--- config.mk ---
export PLATFORM = asap7
export DESIGN_NAME = axil_reg_if_rd
export DESIGN_NICKNAME = d
export VERILOG_FILES = /design/src/rtl/axil_reg_if_rd.sv
export SDC_FILE = /design/constraint.sdc
export NUM_CORES = 1
export LEC_CHECK = 0
export BUFFER_PORTS_ARGS = -buffer_cell BUFx2_ASAP7_75t_R
export CELL_PAD_IN_SITES_DETAIL_PLACEMENT = 1
export CELL_PAD_IN_SITES_GLOBAL_PLACEMENT = 1
export CORE_MARGIN = 1
export CORE_UTILIZATION = 41
export CORNER = BC
export CTS_CLUSTER_DIAMETER = 8
export DETAILED_ROUTE_END_ITERATION = 12
export PLACE_DENSITY = 0.94
export SYNTH_ARGS = -nofsm -noshare
export SYNTH_HDL_FRONTEND = slang
export SYNTH_SLANG_ARGS = --single-unit
--- constraint.sdc ---
# times in ps, capacitances in fF
create_clock -name clk -period 350 [get_ports clk]
set_input_delay 87.5 -clock clk [delete_from_list [all_inputs] [get_ports clk]]
set_output_delay 87.5 -clock clk [all_outputs]
set_load 5 [all_outputs]
--- src/rtl/axil_reg_if_rd.sv ---
// AXI-Lite read-side register adapter: AR/R channels to a held read strobe with ack and a wait-extendable timeout.
// Optional build macro AXIL_REG_IF_RD_TIMEOUT_ERR_EN: timeout completions return SLVERR with zero data.
module axil_reg_if_rd #(
  parameter int DATA_WIDTH = 32,
  parameter int ADDR_WIDTH = 32,
  parameter int STRB_WIDTH = DATA_WIDTH / 8,
  parameter int TIMEOUT    = 4
) (
  input  logic                  clk,
  input  logic                  rst,
  input  logic [ADDR_WIDTH-1:0] s_axil_araddr,
  input  logic [2:0]            s_axil_arprot,
  input  logic                  s_axil_arvalid,
  output logic                  s_axil_arready,
  output logic [DATA_WIDTH-1:0] s_axil_rdata,
  output logic [1:0]            s_axil_rresp,
  output logic                  s_axil_rvalid,
  input  logic                  s_axil_rready,
  output logic [ADDR_WIDTH-1:0] reg_rd_addr,
  output logic                  reg_rd_en,
  input  logic [DATA_WIDTH-1:0] reg_rd_data,
  input  logic                  reg_rd_wait,
  input  logic                  reg_rd_ack
);

  localparam int CNT_W = $clog2(TIMEOUT);
  localparam logic [CNT_W-1:0] CNT_INIT = CNT_W'(TIMEOUT - 1);
  localparam logic [1:0] RESP_OKAY   = 2'b00;
  localparam logic [1:0] RESP_SLVERR = 2'b10;

  logic                  r_ar_valid;
  logic [ADDR_WIDTH-1:0] r_addr;
  logic [CNT_W-1:0]      r_cnt;
  logic                  r_rd_en;
  logic                  r_rvalid;
  logic [DATA_WIDTH-1:0] r_rdata;
  logic [1:0]            r_rresp;

  logic                  w_ar_valid_next;
  logic [ADDR_WIDTH-1:0] w_addr_next;
  logic [CNT_W-1:0]      w_cnt_next;
  logic                  w_rd_en_next;
  logic                  w_rvalid_next;
  logic [DATA_WIDTH-1:0] w_rdata_next;
  logic [1:0]            w_rresp_next;
  logic                  w_done;
  logic                  w_unused;

  // Protection bits and strobe width have no meaning on the read path.
  assign w_unused = ^{s_axil_arprot, (STRB_WIDTH > 0)};

  assign w_done = r_rd_en && (reg_rd_ack || (r_cnt == '0));

  always_comb begin
    w_ar_valid_next = r_ar_valid;
    w_addr_next     = r_addr;
    w_cnt_next      = r_cnt;
    w_rvalid_next   = r_rvalid && !s_axil_rready;
    w_rdata_next    = r_rdata;
    w_rresp_next    = r_rresp;

    if (w_done) begin
      w_ar_valid_next = 1'b0;
      w_rvalid_next   = 1'b1;
`ifdef AXIL_REG_IF_RD_TIMEOUT_ERR_EN
      if (reg_rd_ack) begin
        w_rdata_next = reg_rd_data;
        w_rresp_next = RESP_OKAY;
      end else begin
        w_rdata_next = '0;
        w_rresp_next = RESP_SLVERR;
      end
`else
      w_rdata_next = reg_rd_data;
      w_rresp_next = RESP_OKAY;
`endif
    end

    // The counter only runs while the strobe is out; a pending R beat holds it at its reload value.
    if (!r_ar_valid) begin
      w_addr_next     = s_axil_araddr;
      w_ar_valid_next = s_axil_arvalid;
      w_cnt_next      = CNT_INIT;
    end else if (r_rd_en && !reg_rd_wait && (r_cnt != '0)) begin
      w_cnt_next = r_cnt - 1'b1;
    end

    w_rd_en_next = w_ar_valid_next && !w_rvalid_next;
  end

  always_ff @(posedge clk or posedge rst) begin
    if (rst) begin
      r_ar_valid <= 1'b0;
      r_addr     <= '0;
      r_cnt      <= '0;
      r_rd_en    <= 1'b0;
      r_rvalid   <= 1'b0;
      r_rdata    <= '0;
      r_rresp    <= RESP_OKAY;
    end else begin
      r_ar_valid <= w_ar_valid_next;
      r_addr     <= w_addr_next;
      r_cnt      <= w_cnt_next;
      r_rd_en    <= w_rd_en_next;
      r_rvalid   <= w_rvalid_next;
      r_rdata    <= w_rdata_next;
      r_rresp    <= w_rresp_next;
    end
  end

  assign s_axil_arready = !r_ar_valid;
  assign s_axil_rdata   = r_rdata;
  assign s_axil_rresp   = r_rresp;
  assign s_axil_rvalid  = r_rvalid;
  assign reg_rd_addr    = r_addr;
  assign reg_rd_en      = r_rd_en;

endmodule

==> flow_summary_export.csv, run 1 <==
group,metric,value,unit
power,power_frac_seq,0.333,
synthesis,syn_inst,331,
drt,routed-wl-m4,82,um
floorplan,fp.dieH,12.6,um
finish,drive_gt1_frac,0.417,
cts,clock_path_buffers,2,
timing,setup_viol,0,
drt,routed_wl,1.03,mm
drt,detail_route.iter0.violations,78,
run,max_cap_violations,0,
worst_hold_path,holdCritPathClass,"reg2reg",
run_status,status,"completed",
finish,area_delta_synth_final,33.1,%
synthesis,netlist_area,45.7,sq um
power,p_int,1.04,mW
floorplan,dieArea,158,sq um
cts,numCtsBuffers,9,
power,p_sw_frac,0.408,
floorplan,rows,38,
synthesis,yosys.area.top_type,"DFFASRHQNx1",
synthesis,synth_area_leaders,"DFFASRHQNx1 (57%), OA21x2 (15%), INVx1 (9.6%)",
floorplan,start_util,0.423,
drt,drc,0,
cts,htreeDepth,3,
synthesis,synth.top_cell.area_share,0.572,
timing,drv_slew,0,
timing,worst_pin_slew,228,ps
cts,path_clk_slew,22,ps
timing,clock.fmax,3770,MHz
drt,dr_wl_m3,518,um
worst_setup_path,required,263,ps
placement,dp_hpwl,783,um
finish,final_common_cell,"BUFx2",
placement,place.port_buffers,136,
worst_setup_path,endpoint_kind,"output pin",
timing,fin_crit_sh,0.759,
drt,wire_per_inst,1.70,um
floorplan,core-area,108,sq um
power,ir_drop,8.94,mV
worst_setup_path,arrival,178,ps
timing,fin_hold_ws,42.7,ps
cts,cts_tree,"done",
power,p_leak,27.0,nW
power,comb_power_share,0.555,
synthesis,syn_area_per_cell,0.138,sq um
synthesis,synth_warnings,1,
cts,clk_latency,45,ps
timing,layout_min_cycle_time,266,ps
cts,post_cts.repair.setup_buffers,0,
synthesis,synth_seq_cells,69,
grt,track_usage,0.0810,
floorplan,die_w,12.6,um
worst_setup_path,start_kind,"register",
cts,holdBufCountCts,0,
grt,grt_pass1_vias,3548,
timing,finClkSkew,3.04,ps
drt,antenna_left,0,
timing,finalSetupTns,0,ps
grt,grt_pass1_wl,1.66,mm
drt,vias_per_cell,5.66,
power,cellPowerDensity,28800,mW/mm^2
cts,cts-root-buf,"BUFx2",
timing,hold_viol_final,0,
drt,num_vias,3444,
finish,num_antenna_cells,0,
finish,final_cell_mix,"BUFx2 (147), INVx1 (99), DFFASRHQNx1 (69), TIEHIx1 (69), OA21x2 (65)",
worst_setup_path,critical_path_class,"reg2out",
worst_hold_path,min_path_cells,1,
power,p_sw,0.714,mW
drt,first_pass_iters,4,
synthesis,ys_types,19,
finish,fillers,839,
drt,wl_m2,346,um
worst_setup_path,rr_worst_depth,3,
cts,cts_resized,0,
floorplan,ios,142,
cts,clock-sinks,69,
placement,place_congestion,0.534,
grt,grt_start_max_net_pins,70,
worst_setup_path,critPathMaxFanout,34,
power,clockPowerShare,0.113,
timing,rsz0062_at_grt,"no",
synthesis,yosysSeqAreaShare,0.572,
grt,overflow,0,
timing,max-slew-margin-rel,0.289,
finish,fin_nets,602,
## worst paths after layout
kind                          startpoint         endpoint  slack (ps)
setup reg to reg                r_cnt[0]       r_ar_valid         121
hold reg to reg            s_axil_rvalid    s_axil_rvalid          43
hold / removal             s_axil_rvalid    s_axil_rvalid          43
min in group asynchronous            rst  reg_rd_addr[30]          90
max in group asynchronous            rst         r_cnt[1]         214
setup / recovery               reg_rd_en        reg_rd_en          84
## per-layer routing
metal | part of all wire | up-vias | global-route usage
M1 | - | 1302 | -
M3 | 0.50 | 209 | 0.165
M5 | 0.083 | 2 | 0.0519
M7 | 0 | - | 0
M2 | 0.33 | 1829 | 0.153
M4 | 0.079 | 102 | 0.0293
M6 | 0 | 0 | 0
## layout make-up
type                            instances  area, sq um  area share
Tap cell                               76         2.22      0.0364
Multi-Input combinational cell        140         13.3       0.219
Clock buffer                           15         1.56      0.0257
Inverter                              101         4.45      0.0731
Sequential cell                        69         26.2       0.430
Timing Repair Buffer                  137         10.0       0.164
Tie cell                               71         3.11      0.0511
## cell usage after synthesis, drive strengths merged
cell       instances
OAI21              1
TIEHI              1
BUF               19
OA21              65
AND3               1
TIELO              1
AO21              34
OA211              1
OR3                1
NOR2               2
INV              101
NAND2             35
DFFASRHQN         69
## power groups by stage
stage / combinational (mW) / clock, mW / sequential (mW)
2_1_floorplan: 0.767 / 0 / 0.592
5_1_grt: 1.01 / 0.207 / 0.589
3_5_place_dp: 0.974 / 0 / 0.594
4_1_cts: 0.977 / 0.199 / 0.583
3_3_place_gp: 0.960 / 0 / 0.591
6_report: 0.970 / 0.197 / 0.582
## flip-flops by register name, summed over array words and instances, names as in the netlist
register	cells
r_ar_valid	1
r_cnt	2
reg_rd_addr	32
reg_rd_en	1
s_axil_rdata	32
s_axil_rvalid	1
## through the flow
stage | cell area [sq um] | power, mW | worst slack [ps] | instances | utilization
after global routing | 60.8 | 1.81 | 75.2 | 609 | 0.563
after floorplan | 48.7 | 1.36 | 139 | 400 | -
final | 60.8 | 1.75 | 84.4 | 609 | 0.563
after CTS | 60.8 | 1.76 | 85.0 | 609 | 0.563
after global placement | 59.3 | 1.55 | 86.6 | 594 | 0.548
after detailed placement | 59.3 | 1.57 | 84.4 | 594 | 0.548
## worst max-delay path, cell delays in order, from the launching register on
cell and delay [ps]:
DFFASRHQNx1 50, INVx2 37, BUFx2 33
## cell families (layout without fill, tap and decap cells)
family / after synthesis / in the layout / share of synthesized area
simple gates: 39 / 39 / 0.0759
compound gates: 101 / 101 / 0.216
buf+inv: 120 / 253 / 0.134
flops: 69 / 69 / 0.572
other cells: 2 / 71 / 0.00191
Power figures use the tool's default switching activity.
==> run 2: changes to the inputs <==
--- a/config.mk
+++ b/config.mk
@@ -9,11 +9,11 @@
 export CELL_PAD_IN_SITES_DETAIL_PLACEMENT = 1
 export CELL_PAD_IN_SITES_GLOBAL_PLACEMENT = 1
 export CORE_MARGIN = 1
-export CORE_UTILIZATION = 41
+export CORE_UTILIZATION = 34
 export CORNER = BC
 export CTS_CLUSTER_DIAMETER = 8
 export DETAILED_ROUTE_END_ITERATION = 12
-export PLACE_DENSITY = 0.94
+export PLACE_DENSITY = 0.84
 export SYNTH_ARGS = -nofsm -noshare
 export SYNTH_HDL_FRONTEND = slang
 export SYNTH_SLANG_ARGS = --single-unit
==> constraint.sdc (replaced) <==
# times in ps, capacitances in fF
create_clock -name clk -period 213 [get_ports clk]
set_input_delay 53.25 -clock clk [delete_from_list [all_inputs] [get_ports clk]]
set_output_delay 53.25 -clock clk [all_outputs]
set_load 5 [all_outputs]
==> run 2 against run 1 <==
Wire length down 1.1%. Total power rose by 67%. Critical path depth unchanged. Worst hold slack worse by 30 ps. Clock-buffer cell count shrank 3. Global-route usage decreased by 1.2 points. Cell count rose by 2.3%. First-iteration DRC count decreased by 46%. Utilization shrank 9.0 points. Clock power is 86% higher. Sequential power increased by 65%. Largest power group unchanged.
==> flow_summary_export.csv, run 2 (synthesized netlist as in run 1, its figures left out) <==
group,metric,value,unit
cts,path_clk_slew,17,ps
floorplan,rows,42,
floorplan,core-area,131,sq um
drt,first_pass_iters,2,
worst_setup_path,critical_path_class,"reg2out",
timing,setup_viol,0,
floorplan,fp.dieH,13.6,um
power,p_sw_frac,0.409,
finish,area_delta_synth_final,35.5,%
finish,fin_nets,607,
cts,htreeDepth,3,
run_status,status,"completed",
grt,grt_pass1_vias,3521,
worst_setup_path,regToRegStartpoint,"reg_rd_en",
timing,max-slew-margin-rel,0.683,
worst_hold_path,min_from,"s_axil_rready",
cts,numCtsBuffers,9,
placement,placed_area,60.0,sq um
worst_setup_path,path_cells,"INVx3 -> BUFx2",
grt,overflow,0,
power,p_int,1.73,mW
timing,layout_min_cycle_time,201,ps
timing,fin_crit_sh,0.945,
power,clockPowerShare,0.125,
worst_setup_path,endpoint_kind,"output pin",
cts,post_cts.repair.setup_buffers,0,
cts,clock_path_buffers,2,
grt,track_usage,0.0694,
finish,final_cell_mix,"BUFx2 (136), INVx1 (99), DFFASRHQNx1 (69), TIEHIx1 (69), OA21x2 (65)",
drt,vias_per_cell,5.52,
floorplan,ios,142,
timing,finClkSkew,2.80,ps
drt,routed_wl,1.02,mm
floorplan,dieArea,185,sq um
worst_setup_path,arrival,148,ps
power,finalPower,2.92,mW
timing,setup_ws,11.7,ps
power,p_leak,27.8,nW
worst_setup_path,crit_path_start,"reg_rd_en",
worst_setup_path,required,160,ps
worst_setup_path,crit_slowest_cell,"DFFASRHQNx1",
timing,hold_viol_final,0,
grt,grt_pass1_wl,1.63,mm
power,cellPowerDensity,47200,mW/mm^2
timing,finalSetupTns,0,ps
power,p_sw,1.20,mW
drt,wire_per_inst,1.64,um
power,power_frac_seq,0.329,
drt,detail_route.iter0.violations,42,
drt,drc,0,
worst_setup_path,critPathMaxFanout,17,
cts,clk_latency,46,ps
timing,rsz0062_at_grt,"no",
power,comb_power_share,0.546,
timing,clock.fmax,4970,MHz
cts,cts-root-buf,"BUFx4",
worst_setup_path,start_kind,"register",
finish,fin_area,61.9,sq um
placement,dp_slack,33.6,ps
run,max_cap_violations,0,
cts,clock-sinks,69,
placement,place_congestion,0.534,
floorplan,start_util,0.349,
worst_hold_path,holdCritPathClass,"in2reg",
worst_setup_path,cpPeakStageDelay,51,ps
floorplan,die_w,13.6,um
finish,final_common_cell,"BUFx2",
timing,worst_pin_slew,102,ps
cts,cts_tree,"done",
drt,antenna_left,0,
finish,drive_gt1_frac,0.423,
placement,dp_hpwl,795,um
placement,place.port_buffers,136,
timing,drv_slew,0,
power,ir_drop,11.8,mV
grt,grt_start_max_net_pins,47,
finish,num_antenna_cells,0,
drt,num_vias,3442,
[run 2: through the flow]
stage	util	hold WS (ps)	cells
finish	0.472	12.4	623
global route	0.472	9.22	623
CTS	0.472	10.9	623
detailed placement	0.458	40.5	607
global placement	0.458	40.5	607
floorplan	-	38.6	400
[run 2: worst paths after layout]
kind / endpoint / slack [ps] / cells past startpoint
max in group asynchronous: reg_rd_addr[6] / 160 / 3
hold reg to reg: s_axil_rvalid / 41 / 1
setup reg to reg: s_axil_rdata[16] / 40 / 3
setup / recovery: reg_rd_en / 12 / 2
hold / removal: s_axil_rvalid / 12 / 2
min in group asynchronous: s_axil_rdata[9] / 25 / 3
[run 2: final cells by class]
type | instances | area (sq um)
Tie cell | 71 | 3.11
Clock buffer | 12 | 1.50
Timing Repair Buffer | 142 | 10.6
Clock inverter | 4 | 0.350
Fill cell | 954 | 69.1
Sequential cell | 69 | 26.2
Tap cell | 84 | 2.45
Inverter | 101 | 4.46
Multi-Input combinational cell | 140 | 13.3
[run 2: routing by layer]
layer | vias to the layer above | track usage | wire length [um]
M7 | - | 0 | 0
M6 | 0 | 0 | 0
M5 | 0 | 0.0482 | 104
M4 | 104 | 0.0257 | 88
M3 | 226 | 0.138 | 475
M2 | 1799 | 0.132 | 353
M1 | 1313 | - | -
[run 2: worst max-delay path, delay by kind of cell, from the launching register on]
family,cells,cell delay (ps)
buf+inv,2,49
flops,1,51
[run 2: repair_timing]
action	CTS	global route
gates resized for setup	0	1
hold buffers	0	0
setup endpoints to repair	0	1
[run 2: power groups by stage]
stage	registers [mW]	logic, mW	clock network (mW)
after floorplan	0.972	1.26	0
after global placement	0.972	1.58	0
after detailed placement	0.978	1.61	0
after CTS	0.963	1.61	0.374
after global routing	0.973	1.66	0.389
final	0.961	1.60	0.367
==> run 3: changes to the inputs <==
--- a/config.mk
+++ b/config.mk
@@ -5,15 +5,17 @@
 export SDC_FILE = /design/constraint.sdc
 export NUM_CORES = 1
 export LEC_CHECK = 0
+export ABC_AREA = 1
 export BUFFER_PORTS_ARGS = -buffer_cell BUFx2_ASAP7_75t_R
+export CAP_MARGIN = 0
 export CELL_PAD_IN_SITES_DETAIL_PLACEMENT = 1
 export CELL_PAD_IN_SITES_GLOBAL_PLACEMENT = 1
 export CORE_MARGIN = 1
-export CORE_UTILIZATION = 34
+export CORE_UTILIZATION = 35
 export CORNER = BC
 export CTS_CLUSTER_DIAMETER = 8
 export DETAILED_ROUTE_END_ITERATION = 12
-export PLACE_DENSITY = 0.84
+export PLACE_DENSITY = 0.85
 export SYNTH_ARGS = -nofsm -noshare
 export SYNTH_HDL_FRONTEND = slang
 export SYNTH_SLANG_ARGS = --single-unit
==> run 3 against run 2 <==
Flip-flop and latch count is the same. Wire length grew 6.2%. Via count grew 0.64%.
==> flow_summary_export.csv, run 3 <==
group,metric,value,unit
timing,finClkSkew,2.16,ps
grt,grt_start_max_net_pins,70,
synthesis,syn_inst,334,
timing,clock.fmax,5000,MHz
floorplan,start_util,0.361,
timing,rsz0062_at_grt,"no",
synthesis,synth_top_flop_cell,"DFFASRHQNx1",
worst_setup_path,start_kind,"register",
placement,dp_hpwl,826,um
drt,wire_per_inst,1.73,um
finish,fin_area,63.8,sq um
worst_setup_path,required,160,ps
worst_setup_path,endpoint_kind,"output pin",
drt,antenna_left,0,
finish,final_cell_mix,"BUFx2 (136), INVx1 (99), DFFASRHQNx1 (69), TIEHIx1 (69), OAI21x1 (66)",
cts,path_clk_slew,17,ps
drt,vias_per_cell,5.52,
grt,track_usage,0.0735,
timing,hold_viol_final,0,
cts,htreeDepth,3,
placement,placed_area,61.6,sq um
worst_setup_path,arrival,147,ps
synthesis,synth_area_leaders,"DFFASRHQNx1 (55%), OAI21x1 (16%), INVx1 (9.2%)",
run,max_cap_violations,0,
grt,overflow,0,
power,ir_drop,9.33,mV
floorplan,rows,42,
finish,num_antenna_cells,0,
grt,grt_pass1_wl,1.69,mm
floorplan,dieArea,186,sq um
grt,grt_pass1_vias,3522,
finish,area_delta_synth_final,34.9,%
floorplan,die_w,13.6,um
power,cellPowerDensity,45900,mW/mm^2
worst_setup_path,path_delay_family,"flip-flops",
finish,fin_nets,611,
synthesis,synth_comb_area_leader,"compound AO/OA/AOI/OAI gates",
synthesis,yosysSeqAreaShare,0.553,
worst_setup_path,regToRegStartpoint,"r_cnt[0]",
worst_setup_path,crit_path_start,"reg_rd_en",
worst_hold_path,holdCritPathClass,"in2reg",
timing,setup_ws,13.1,ps
synthesis,yosys.area.top_type,"DFFASRHQNx1",
cts,cts-root-buf,"BUFx4",
drt,drc,0,
worst_setup_path,cpPeakStageDelay,66,ps
power,finalPower,2.93,mW
finish,instances_no_fill,627,
cts,holdBufCountCts,0,
worst_hold_path,min_path_cells,3,
timing,drv_slew,0,
synthesis,synth.most_common_cell,"INVx1",
worst_setup_path,path_cells,"INVx6 -> BUFx2",
cts,cts_resized,0,
cts,cts_tree,"done",
synthesis,ys_types,18,
finish,final_common_cell,"BUFx2",
timing,fin_crit_sh,0.938,
cts,post_cts.repair.setup_buffers,0,
drt,detail_route.iter0.violations,78,
synthesis,syn_area_per_cell,0.142,sq um
placement,place.port_buffers,136,
placement,dp_slack,64.8,ps
cts,clock-sinks,69,
synthesis,synthXorXnorAreaFrac,0,
drt,first_pass_iters,3,
worst_hold_path,hold_path_end,"s_axil_rdata[15]",
synthesis,synth-simple-area-share,0.0773,
synthesis,synth_warnings,1,
synthesis,netlist_area,47.3,sq um
cts,numCtsBuffers,9,
placement,dp_cells,611,
worst_setup_path,critical_path_class,"reg2out",
drt,routed_wl,1.09,mm
timing,max-slew-margin-rel,0.584,
run_status,status,"completed",
worst_setup_path,cp_num_buf_inv,2,
worst_setup_path,regToRegSetupSlack,63,ps
cts,clock_path_buffers,2,
synthesis,synth.top_cell.area_share,0.553,
floorplan,ios,142,
floorplan,core-area,131,sq um
worst_setup_path,critPathMaxFanout,5,
timing,setup_viol,0,
worst_setup_path,reg2reg_to,"s_axil_rdata[19]",
placement,place_congestion,0.554,
synthesis,synth_seq_cells,69,
worst_hold_path,min_from,"reg_rd_data[15]",
worst_setup_path,crit_slowest_cell,"DFFASRHQNx1",
synthesis,ys_top_cells_by_count,"INVx1 (100), DFFASRHQNx1 (69), OAI21x1 (66), NOR2x1 (36), AO21x1 (33)",
power,p_leak,25.5,nW
drt,num_vias,3464,
synthesis,synthAdderAreaFrac,0,
timing,finalSetupTns,0,ps
floorplan,fp.dieH,13.6,um
timing,worst_pin_slew,133,ps
synthesis,async_flop_share,1.00,
synthesis,synth_compound_area_frac,0.231,
timing,layout_min_cycle_time,200,ps
worst_setup_path,rr_worst_depth,4,
cts,clk_latency,46,ps
finish,drive_gt1_frac,0.302,
## run 3: cell count changes after synthesis, moves of 2 or more
cell,change
OAI21x1,+65
NOR2x1,+34
BUFx4,+2
BUFx6f,+4
BUFx2,-5
NAND2x1,-32
AOI21x1,+2
OA21x2,-64
## run 3: how the worst max path moves through the flow
stage	to	slack, ps	depth (start not counted)
final	reg_rd_en	13	2
after global routing	reg_rd_en	6	2
after CTS	reg_rd_en	12	2
after detailed placement	r_ar_valid	65	5
after global placement	reg_rd_en	65	2
after floorplan	r_ar_valid	37	1
## run 3: power breakdown
part	total [mW]	switching, mW	leakage [nW]	internal (mW)
Combinational	1.52	1.00	15.7	0.522
Sequential	0.972	0.142	7.95	0.830
Clock	0.435	0.175	1.88	0.260
## run 3: cells by family (layout without fill, tap and decap cells)
family	count (synthesis)	in the layout
flip-flops	69	69
other	2	71
buffers and inverters	120	260
AO/OA/AOI/OAI	102	102
AND/OR/NAND/NOR	41	41
## run 3: per-stage QoR
| step | hold slack [ps] | util |
|---|---|---|
| 2_1_floorplan | 48.0 | - |
| 3_3_place_gp | 44.4 | 0.470 |
| 3_5_place_dp | 44.5 | 0.470 |
| 4_1_cts | 14.2 | 0.487 |
| 5_1_grt | 12.7 | 0.487 |
| 6_report | 15.6 | 0.487 |
## run 3: cell type report
class                           instances  area, sq um
Tap cell                               84         2.45
Inverter                              101         4.51
Timing Repair Buffer                  143         10.8
Sequential cell                        69         26.2
Fill cell                             931         67.2
Multi-Input combinational cell        143         14.6
Clock inverter                          1       0.0729
Tie cell                               71         3.11
Clock buffer                           15         2.14
## run 3: worst min-delay path, stage by stage
cell	delay, ps
BUFx2	10
INVx1	6
OAI21x1	6
## run 3: per-layer routing
layer | wire length, um | vias to the layer above | track usage
M7 | 0 | - | 0
M6 | 0 | 0 | 0
M5 | 73 | 0 | 0.0370
M4 | 138 | 68 | 0.0326
M3 | 476 | 219 | 0.137
M2 | 396 | 1854 | 0.158
M1 | - | 1323 | -
